<file path="src/rtl/data_mem_arbiter_if.sv">
// Signal bundle joining both bus masters and data_mem to data_mem_arbiter.
// The arbiter connects via the slave modport; the masters/memory side uses master.
interface data_mem_arbiter_if;
   logic        m0_req_i;
   logic        m0_we_i;
   logic [3:0]  m0_be_i;
   logic [31:0] m0_addr_i;
   logic [31:0] m0_wdata_i;
   logic [31:0] m0_rdata_o;
   logic        m0_ready_o;
   logic        m0_err_o;

   logic        m1_req_i;
   logic        m1_we_i;
   logic [3:0]  m1_be_i;
   logic [31:0] m1_addr_i;
   logic [31:0] m1_wdata_i;
   logic [31:0] m1_rdata_o;
   logic        m1_ready_o;
   logic        m1_err_o;

   logic        mem_req_o;
   logic        write_enable_o;
   logic [3:0]  byte_enable_o;
   logic [31:0] addr_o;
   logic [31:0] write_data_o;
   logic [31:0] read_data_i;
   logic        ready_i;

   modport slave (
      input  m0_req_i, m0_we_i, m0_be_i, m0_addr_i, m0_wdata_i,
      output m0_rdata_o, m0_ready_o, m0_err_o,
      input  m1_req_i, m1_we_i, m1_be_i, m1_addr_i, m1_wdata_i,
      output m1_rdata_o, m1_ready_o, m1_err_o,
      output mem_req_o, write_enable_o, byte_enable_o, addr_o, write_data_o,
      input  read_data_i, ready_i
   );

   modport master (
      output m0_req_i, m0_we_i, m0_be_i, m0_addr_i, m0_wdata_i,
      input  m0_rdata_o, m0_ready_o, m0_err_o,
      output m1_req_i, m1_we_i, m1_be_i, m1_addr_i, m1_wdata_i,
      input  m1_rdata_o, m1_ready_o, m1_err_o,
      input  mem_req_o, write_enable_o, byte_enable_o, addr_o, write_data_o,
      output read_data_i, ready_i
   );
endinterface

</file>
<file path="src/rtl/data_mem_arbiter.sv">
// Two-port arbiter sharing single-port data_mem between the LSU (port 0) and a second master.
// Define DATA_MEM_ARB_FIXED_PRIO_EN for fixed port-0 priority instead of round-robin.
module data_mem_arbiter #(
   parameter int unsigned TIMEOUT_CYCLES = 16
) (
   input logic               clk_i,
   input logic               rst_ni,
   data_mem_arbiter_if.slave bus
);
   localparam int unsigned     CntW    = $clog2(TIMEOUT_CYCLES + 1);
   localparam logic [CntW-1:0] CntLast = CntW'(TIMEOUT_CYCLES - 1);
   localparam logic [0:0]      StIdle  = 1'b0;
   localparam logic [0:0]      StBusy  = 1'b1;

   logic [0:0]      state_q, state_d;
   logic            owner_q, owner_d;
   logic [CntW-1:0] cnt_q, cnt_d;
   logic            we_q, we_d;
   logic [3:0]      be_q, be_d;
   logic [31:0]     addr_q, addr_d;
   logic [31:0]     wdata_q, wdata_d;
   logic            any_req, winner, timeout, done, mem_req;

   // Gated by reset so every output is quiet while reset is held, even with requests pending.
   assign any_req = rst_ni & (bus.m0_req_i | bus.m1_req_i);
   assign timeout = (cnt_q == CntLast);
   assign done    = (state_q == StBusy) & (bus.ready_i | timeout);

`ifdef DATA_MEM_ARB_FIXED_PRIO_EN
   assign winner = ~bus.m0_req_i;
`else
   logic ptr_q;

   always_ff @(posedge clk_i or negedge rst_ni) begin
      if (!rst_ni) begin
         ptr_q <= 1'b0;
      end else if (done) begin
         ptr_q <= ~owner_q;
      end
   end

   assign winner = (bus.m0_req_i & bus.m1_req_i) ? ptr_q : bus.m1_req_i;
`endif

   always_comb begin
      state_d = state_q;
      owner_d = owner_q;
      cnt_d   = cnt_q;
      we_d    = we_q;
      be_d    = be_q;
      addr_d  = addr_q;
      wdata_d = wdata_q;
      mem_req = 1'b0;
      case (state_q)
         StIdle: begin
            if (any_req) begin
               mem_req = 1'b1;
               owner_d = winner;
               cnt_d   = '0;
               state_d = StBusy;
               we_d    = winner ? bus.m1_we_i    : bus.m0_we_i;
               be_d    = winner ? bus.m1_be_i    : bus.m0_be_i;
               addr_d  = winner ? bus.m1_addr_i  : bus.m0_addr_i;
               wdata_d = winner ? bus.m1_wdata_i : bus.m0_wdata_i;
            end
         end
         default: begin
            if (done) begin
               state_d = StIdle;
            end else if (cnt_q != '1) begin
               cnt_d = cnt_q + CntW'(1);
            end
         end
      endcase
   end

   always_ff @(posedge clk_i or negedge rst_ni) begin
      if (!rst_ni) begin
         state_q <= StIdle;
         owner_q <= 1'b0;
         cnt_q   <= '0;
         we_q    <= 1'b0;
         be_q    <= '0;
         addr_q  <= '0;
         wdata_q <= '0;
      end else begin
         state_q <= state_d;
         owner_q <= owner_d;
         cnt_q   <= cnt_d;
         we_q    <= we_d;
         be_q    <= be_d;
         addr_q  <= addr_d;
         wdata_q <= wdata_d;
      end
   end

   // The _d values equal the winner's fields at a grant and the held _q values otherwise.
   assign bus.mem_req_o      = mem_req;
   assign bus.write_enable_o = we_d;
   assign bus.byte_enable_o  = be_d;
   assign bus.addr_o         = addr_d;
   assign bus.write_data_o   = wdata_d;

   assign bus.m0_ready_o = done & ~owner_q;
   assign bus.m1_ready_o = done & owner_q;
   assign bus.m0_err_o   = done & ~owner_q & ~bus.ready_i;
   assign bus.m1_err_o   = done & owner_q & ~bus.ready_i;
   assign bus.m0_rdata_o = (done & ~owner_q & bus.ready_i) ? bus.read_data_i : '0;
   assign bus.m1_rdata_o = (done & owner_q & bus.ready_i) ? bus.read_data_i : '0;
endmodule

</file>
<file path="src/flat_wrapper.sv">
// flat-port wrapper written by rule: the top's interface ports become plain ports
module data_mem_arbiter_flat 
#(
   parameter int unsigned TIMEOUT_CYCLES = 16
)
  (clk_i, rst_ni, bus_m0_req_i, bus_m0_we_i, bus_m0_be_i, bus_m0_addr_i, bus_m0_wdata_i, bus_m0_rdata_o, bus_m0_ready_o, bus_m0_err_o, bus_m1_req_i, bus_m1_we_i, bus_m1_be_i, bus_m1_addr_i, bus_m1_wdata_i, bus_m1_rdata_o, bus_m1_ready_o, bus_m1_err_o, bus_mem_req_o, bus_write_enable_o, bus_byte_enable_o, bus_addr_o, bus_write_data_o, bus_read_data_i, bus_ready_i);
  data_mem_arbiter_if bus_i ();
  input logic clk_i;
  input logic rst_ni;
  input wire logic [$bits(bus_i.m0_req_i)-1:0] bus_m0_req_i;
  input wire logic [$bits(bus_i.m0_we_i)-1:0] bus_m0_we_i;
  input wire logic [$bits(bus_i.m0_be_i)-1:0] bus_m0_be_i;
  input wire logic [$bits(bus_i.m0_addr_i)-1:0] bus_m0_addr_i;
  input wire logic [$bits(bus_i.m0_wdata_i)-1:0] bus_m0_wdata_i;
  output wire logic [$bits(bus_i.m0_rdata_o)-1:0] bus_m0_rdata_o;
  output wire logic [$bits(bus_i.m0_ready_o)-1:0] bus_m0_ready_o;
  output wire logic [$bits(bus_i.m0_err_o)-1:0] bus_m0_err_o;
  input wire logic [$bits(bus_i.m1_req_i)-1:0] bus_m1_req_i;
  input wire logic [$bits(bus_i.m1_we_i)-1:0] bus_m1_we_i;
  input wire logic [$bits(bus_i.m1_be_i)-1:0] bus_m1_be_i;
  input wire logic [$bits(bus_i.m1_addr_i)-1:0] bus_m1_addr_i;
  input wire logic [$bits(bus_i.m1_wdata_i)-1:0] bus_m1_wdata_i;
  output wire logic [$bits(bus_i.m1_rdata_o)-1:0] bus_m1_rdata_o;
  output wire logic [$bits(bus_i.m1_ready_o)-1:0] bus_m1_ready_o;
  output wire logic [$bits(bus_i.m1_err_o)-1:0] bus_m1_err_o;
  output wire logic [$bits(bus_i.mem_req_o)-1:0] bus_mem_req_o;
  output wire logic [$bits(bus_i.write_enable_o)-1:0] bus_write_enable_o;
  output wire logic [$bits(bus_i.byte_enable_o)-1:0] bus_byte_enable_o;
  output wire logic [$bits(bus_i.addr_o)-1:0] bus_addr_o;
  output wire logic [$bits(bus_i.write_data_o)-1:0] bus_write_data_o;
  input wire logic [$bits(bus_i.read_data_i)-1:0] bus_read_data_i;
  input wire logic [$bits(bus_i.ready_i)-1:0] bus_ready_i;
  assign bus_i.m0_req_i = bus_m0_req_i;
  assign bus_i.m0_we_i = bus_m0_we_i;
  assign bus_i.m0_be_i = bus_m0_be_i;
  assign bus_i.m0_addr_i = bus_m0_addr_i;
  assign bus_i.m0_wdata_i = bus_m0_wdata_i;
  assign bus_m0_rdata_o = bus_i.m0_rdata_o;
  assign bus_m0_ready_o = bus_i.m0_ready_o;
  assign bus_m0_err_o = bus_i.m0_err_o;
  assign bus_i.m1_req_i = bus_m1_req_i;
  assign bus_i.m1_we_i = bus_m1_we_i;
  assign bus_i.m1_be_i = bus_m1_be_i;
  assign bus_i.m1_addr_i = bus_m1_addr_i;
  assign bus_i.m1_wdata_i = bus_m1_wdata_i;
  assign bus_m1_rdata_o = bus_i.m1_rdata_o;
  assign bus_m1_ready_o = bus_i.m1_ready_o;
  assign bus_m1_err_o = bus_i.m1_err_o;
  assign bus_mem_req_o = bus_i.mem_req_o;
  assign bus_write_enable_o = bus_i.write_enable_o;
  assign bus_byte_enable_o = bus_i.byte_enable_o;
  assign bus_addr_o = bus_i.addr_o;
  assign bus_write_data_o = bus_i.write_data_o;
  assign bus_i.read_data_i = bus_read_data_i;
  assign bus_i.ready_i = bus_ready_i;
  data_mem_arbiter #(.TIMEOUT_CYCLES(TIMEOUT_CYCLES)) u_core (.clk_i(clk_i), .rst_ni(rst_ni), .bus(bus_i));
endmodule
</file>
<file path="config.mk">
export PLATFORM = ihp-sg13g2
export DESIGN_NAME = data_mem_arbiter_flat
export DESIGN_NICKNAME = d
export VERILOG_FILES = /design/src/rtl/data_mem_arbiter_if.sv /design/src/rtl/data_mem_arbiter.sv /design/src/flat_wrapper.sv
export SDC_FILE = /design/constraint.sdc
export NUM_CORES = 1
export LEC_CHECK = 0
export ABC_AREA = 1
export BUFFER_PORTS_ARGS = -buffer_cell sg13g2_buf_2
export CAP_MARGIN = 20
export CORE_MARGIN = 24
export CORE_UTILIZATION = 40
export DETAILED_ROUTE_END_ITERATION = 10
export PLACE_DENSITY = 0.8
export SYNTH_ARGS = -nofsm -noshare
export SYNTH_HDL_FRONTEND = slang
export SYNTH_SLANG_ARGS = --single-unit
</file>
<file path="constraint.sdc">
create_clock -name clk_i -period 1.2 [get_ports clk_i]
set_clock_uncertainty 0.15 [all_clocks]
set_input_delay 0.12 -clock clk_i [delete_from_list [all_inputs] [get_ports clk_i]]
set_output_delay 0.12 -clock clk_i [all_outputs]
set_load 0.05 [all_outputs]
</file>
==> metrics, run 1 <==
tool error=[ERROR DPL-0033] detailed placement checks failed during check placement.; clk sink count=77; Distinct cells, synth=18; Mapped Cells=537; Post-Place Cells=957; Yosys reg bits=77; sequential cell area fraction in the yosys report=0.492; Ports=313; Chip Width=186 um; synth top area cells=dfrbpq_1 49%, a21oi_1 8.5%, o21ai_1 8.3%; syn nets=712; Halt Stage=4_1_cts; # resized after CTS=397; synth warn=1; Initial Util=0.419; placed standard-cell area=12100 um2; port bufs=312; Post-CTS Setup Repair Bufs=223; row cnt=35; status=aborted with a tool error; Die Y=186 um; area leader, netlist=dfrbpq_1; Hold Buf Count CTS=45; CTS Root Buffer Type=buf_4; Synth top area share=0.492; syn avg cell area=14.3 um2; Mapped Area=7660 um2; DP HPWL=22300 um; top-count cell post-synth=nand2_1; maximum clock path buffer count=2; placer congestion estimate=0.611; # H-tree levels=4; Synth Flop Type=dfrbpq_1; Post-synth top cells=79 x nand2_1, 77 x dfrbpq_1, 72 x a21oi_1; CTS buffer count=17
## cell families after synthesis
group                  share of synthesized area
DFF                                        0.492
AOI/OAI and AO/OA                          0.168
buffers and inverters                     0.0743
and+or+nand+nor                            0.265
## through the flow
step           setup WS [ps]  hold slack, ps
2_1_floorplan           -371            67.0
3_5_place_dp            -339             137
3_3_place_gp            -137             134
==> run 2: changes to the inputs <==
Settings changed: CORE_UTILIZATION 40 to 28, PLACE_DENSITY 0.8 to unset, PLACE_DENSITY_LB_ADDON set to 0.15.
Clock period 1.2 ns to 1.6 ns, I/O delays scaled along.
==> run 2 against run 1 <==
The flow now finishes, with violations (max-fanout violations, negative setup slack). Synthesized area unchanged. Synthesized cell count unchanged.
==> metrics, run 2 <==
status=finished with violations; failing checks=max-fanout violations, negative setup slack; Crit path max-delay family=buffers and inverters; Setup Viol. Count Final=98; Leakage Power=781 nW; pin count of the biggest net entering global routing=17; Mapped Cells=537 (unchanged); final worst-path cycle share=1.06; # H-tree levels=4 (unchanged); most frequent cells in the layout=253 x buf_1, 218 x buf_2, 121 x buf_8; CTS Root Buffer Type=buf_8; total gr overflow=0; row cnt=43 (+23%); fin. max-slew vios=0; WL per Instance=29.4 um; maximum VDD drop=8.27 mV; drt first pass iters=5; worst hold slack=23.0 ps; Clock Pin Slew Worst Setup and Hold Paths=30 ps; syn nets=712 (unchanged); Final Hold Viols=0; CP Cell Sequence=inv_2 > a21oi_2 > buf_8 > buf_16 > buf_16 > buf_2 > nor2b_2 > a21oi_2 > o21ai_1 > buf_2 > buf_8; crit path DAT=1380 ps; top-count cell post-synth=nand2_1; synth top area cells=dfrbpq_1 49%, a21oi_1 8.5%, o21ai_1 8.3%; Max FO, Critical Path=8; post-route cell area=18200 um2; Post-synth top cells=79 x nand2_1, 77 x dfrbpq_1, 72 x a21oi_1; maximum clock path buffer count=2 (unchanged); vias in the first global route=6617; unrepaired setup endpoints after global routing=yes; largest registers=u_core.addr_q: 32 flops, u_core.wdata_q: 32 flops, u_core.cnt_q: 5 flops; Synth Flop Type=dfrbpq_1; Via Count=6378; max-fanout violation count=1; Synth top area share=0.492 (unchanged); Hold Crit Class=in -> reg; Area Growth Syn to Fin=138%; WL final=36300 um; pwr dens=535 nW/um2; Final #Nets=1408; Post-Route Setup TNS=-4530 ps; area leader, netlist=dfrbpq_1; Worst-Margin Slew=236 ps; min cycle time layout=1690 ps; CTS buffer count=17 (unchanged); Detailed Route Iter0 Violations=329; Required @ worst endpoint=1290 ps; DP HPWL=23600 um (+6.2%); Distinct cells, synth=18 (unchanged); Max Freq=0.591 GHz; clk sink count=77 (unchanged); Max Cap Viol=0; CTS tree=done; placer congestion estimate=0.682 (+12%); Critical Path End Type=primary output; first-pass GRT wire length=52500 um; slowest stage delay, CP=170 ps; Chip Width=213 um (+14%); Via density=5.17; initial antenna violation count=0; Ports=313 (unchanged); Initial Util=0.286 (-0.133); dpl ws=-52.2 ps (+287 ps); Yosys reg bits=77 (unchanged); GRT Overall Usage=0.105; die area=45600 um2; syn avg cell area=14.3 um2 (unchanged); final core utilization=0.679; Die Y=213 um (+14%); most common cell after layout, fill and taps aside=buf_1; worst rel slew slack=0.906; port bufs=312 (unchanged); Clk Latency, worst-skew pair=290 ps; proportion of layout cells with a drive suffix above 1=0.532; remaining antenna violation count=0; min setup slack post-route=-92.3 ps; synth warn=1 (unchanged); Mapped Area=7660 um2 (unchanged); Tap Count=0; CP Launch Type=register; core box area=26800 um2; placed standard-cell area=10900 um2 (-9.6%); Diodes inserted=0; Buffers & Inverters on Critical Path=7; Worst Setup Path Type=reg -> out; Critical-path top delay cell=dfrbpq_1; sequential cell area fraction in the yosys report=0.492 (unchanged); DRC viols=0
[run 2: final cells by class]
class	count	area (um2)
inverters	40	221
clock buffers	17	749
multi-input cells	382	4040
flip-flops and latches	77	3780
clock inverters	3	16.3
repair buffers	715	9420
fillers	1248	8610
[run 2: what timing repair did]
| item | in CTS | in global routing |
|---|---|---|
| setup buffers | 346 | 57 |
| endpoints found under the setup margin | 133 | 187 |
| hold endpoints to repair | 18 | 0 |
| pin swaps | 99 | 84 |
| hold buffers | 31 | 0 |
| resized for setup | 446 | 162 |
[run 2: cells by family after synthesis]
group,after synthesis,synth area share
and+or+nand+nor,240,0.265
AOI/OAI and AO/OA,142,0.168
buffers and inverters,78,0.0743
DFF,77,0.492
[run 2: tightest hold or removal path: stages]
cell and delay (ps):
buf_2 60, nor2b_2 80, a21oi_2 40, o21ai_1 80
[run 2: routing by layer]
metal / wire length [um] / vias to the layer above / GRT usage
Metal1: - / 3180 / -
Metal2: 22000 / 3033 / 0.302
Metal4: 937 / 3 / 0.00323
Metal3: 13400 / 162 / 0.133
Metal5: 8 / - / 0
[run 2: worst paths after layout]
path / from / endpoint / slack, ps / depth (start not counted)
setup reg to reg: u_core.ptr_q$_DFFE_PN0P_ / u_core.addr_q[21]$_DFF_PN0_ / -90 / 15
hold reg to reg: u_core.cnt_q[4]$_DFFE_PN0P_ / u_core.cnt_q[4]$_DFFE_PN0P_ / 140 / 2
setup / recovery: u_core.ptr_q$_DFFE_PN0P_ / bus_addr_o[24] / -90 / 11
hold / removal: bus_m0_wdata_i[7] / u_core.wdata_q[7]$_DFF_PN0_ / 20 / 4
min in group asynchronous: rst_ni / u_core.wdata_q[3]$_DFF_PN0_ / 90 / 2
max in group asynchronous: rst_ni / u_core.wdata_q[24]$_DFF_PN0_ / 520 / 5
[run 2: stage by stage]
stage,power (mW),std cells
3_5_place_dp,5.60,908
6_report,9.74,1234
2_1_floorplan,4.74,537
4_1_cts,9.41,1305
3_3_place_gp,5.58,908
5_1_grt,10.2,1234
[run 2: power by group]
| part | switching, mW | total, mW | internal, mW |
|---|---|---|---|
| Sequential | 0.0914 | 3.33 | 3.24 |
| Clock | 0.642 | 2.14 | 1.50 |
| Combinational | 2.14 | 4.27 | 2.14 |
(Power assumes the default switching activity.)
==> run 3: changes to the inputs <==
Settings changed: CORE_UTILIZATION 28 to 45.
==> run 3 against run 2 <==
The flow now stops in 4_1_cts. Synthesized area did not move. Synthesized cell count unchanged.
==> metrics, run 3 <==
status=aborted with a tool error; Halt Stage=4_1_cts; tool error=[ERROR DPL-0038] Utilization greater than 100%, impossible to legalize; synth top area cells=dfrbpq_1 49%, a21oi_1 8.5%, o21ai_1 8.3%; Hold Buf Count CTS=81 (+160%); Synth Flop Type=dfrbpq_1; DP HPWL=22100 um (-6.5%); port bufs=312 (unchanged); Distinct cells, synth=18 (unchanged); Mapped Cells=537 (unchanged); CTS Root Buffer Type=buf_4; clk sink count=77 (unchanged); Ports=313 (unchanged); # H-tree levels=4 (unchanged); syn avg cell area=14.3 um2 (unchanged); syn nets=712 (unchanged); Post-CTS Setup Repair Bufs=212 (-39%); placer congestion estimate=0.599 (-12%); CTS buffer count=17 (unchanged); sequential cell area fraction in the yosys report=0.492 (unchanged); row cnt=33 (-23%); Initial Util=0.472 (+0.187); Synth top area share=0.492 (unchanged); # resized after CTS=416 (-6.7%); area leader, netlist=dfrbpq_1; Die Y=179 um (-16%); Yosys reg bits=77 (unchanged); maximum clock path buffer count=2 (unchanged); Chip Width=179 um (-16%); Mapped Area=7660 um2 (unchanged); top-count cell post-synth=nand2_1; Post-synth top cells=79 x nand2_1, 77 x dfrbpq_1, 72 x a21oi_1; synth warn=1 (unchanged)
run 3: cells by family after synthesis:
family | Yosys count | share of synthesized area
flip-flops | 77 | 0.492
buffers and inverters | 78 | 0.0743
AND/OR/NAND/NOR | 240 | 0.265
AO/OA/AOI/OAI | 142 | 0.168
run 3: through the flow:
stage	setup WS (ps)	hold WS, ps	utilization	cells	instance area (um2)
after detailed placement	-79.2	137	0.672	894	10900
after global placement	84.6	135	0.671	893	10900
after floorplan	-58.7	107	-	537	7660
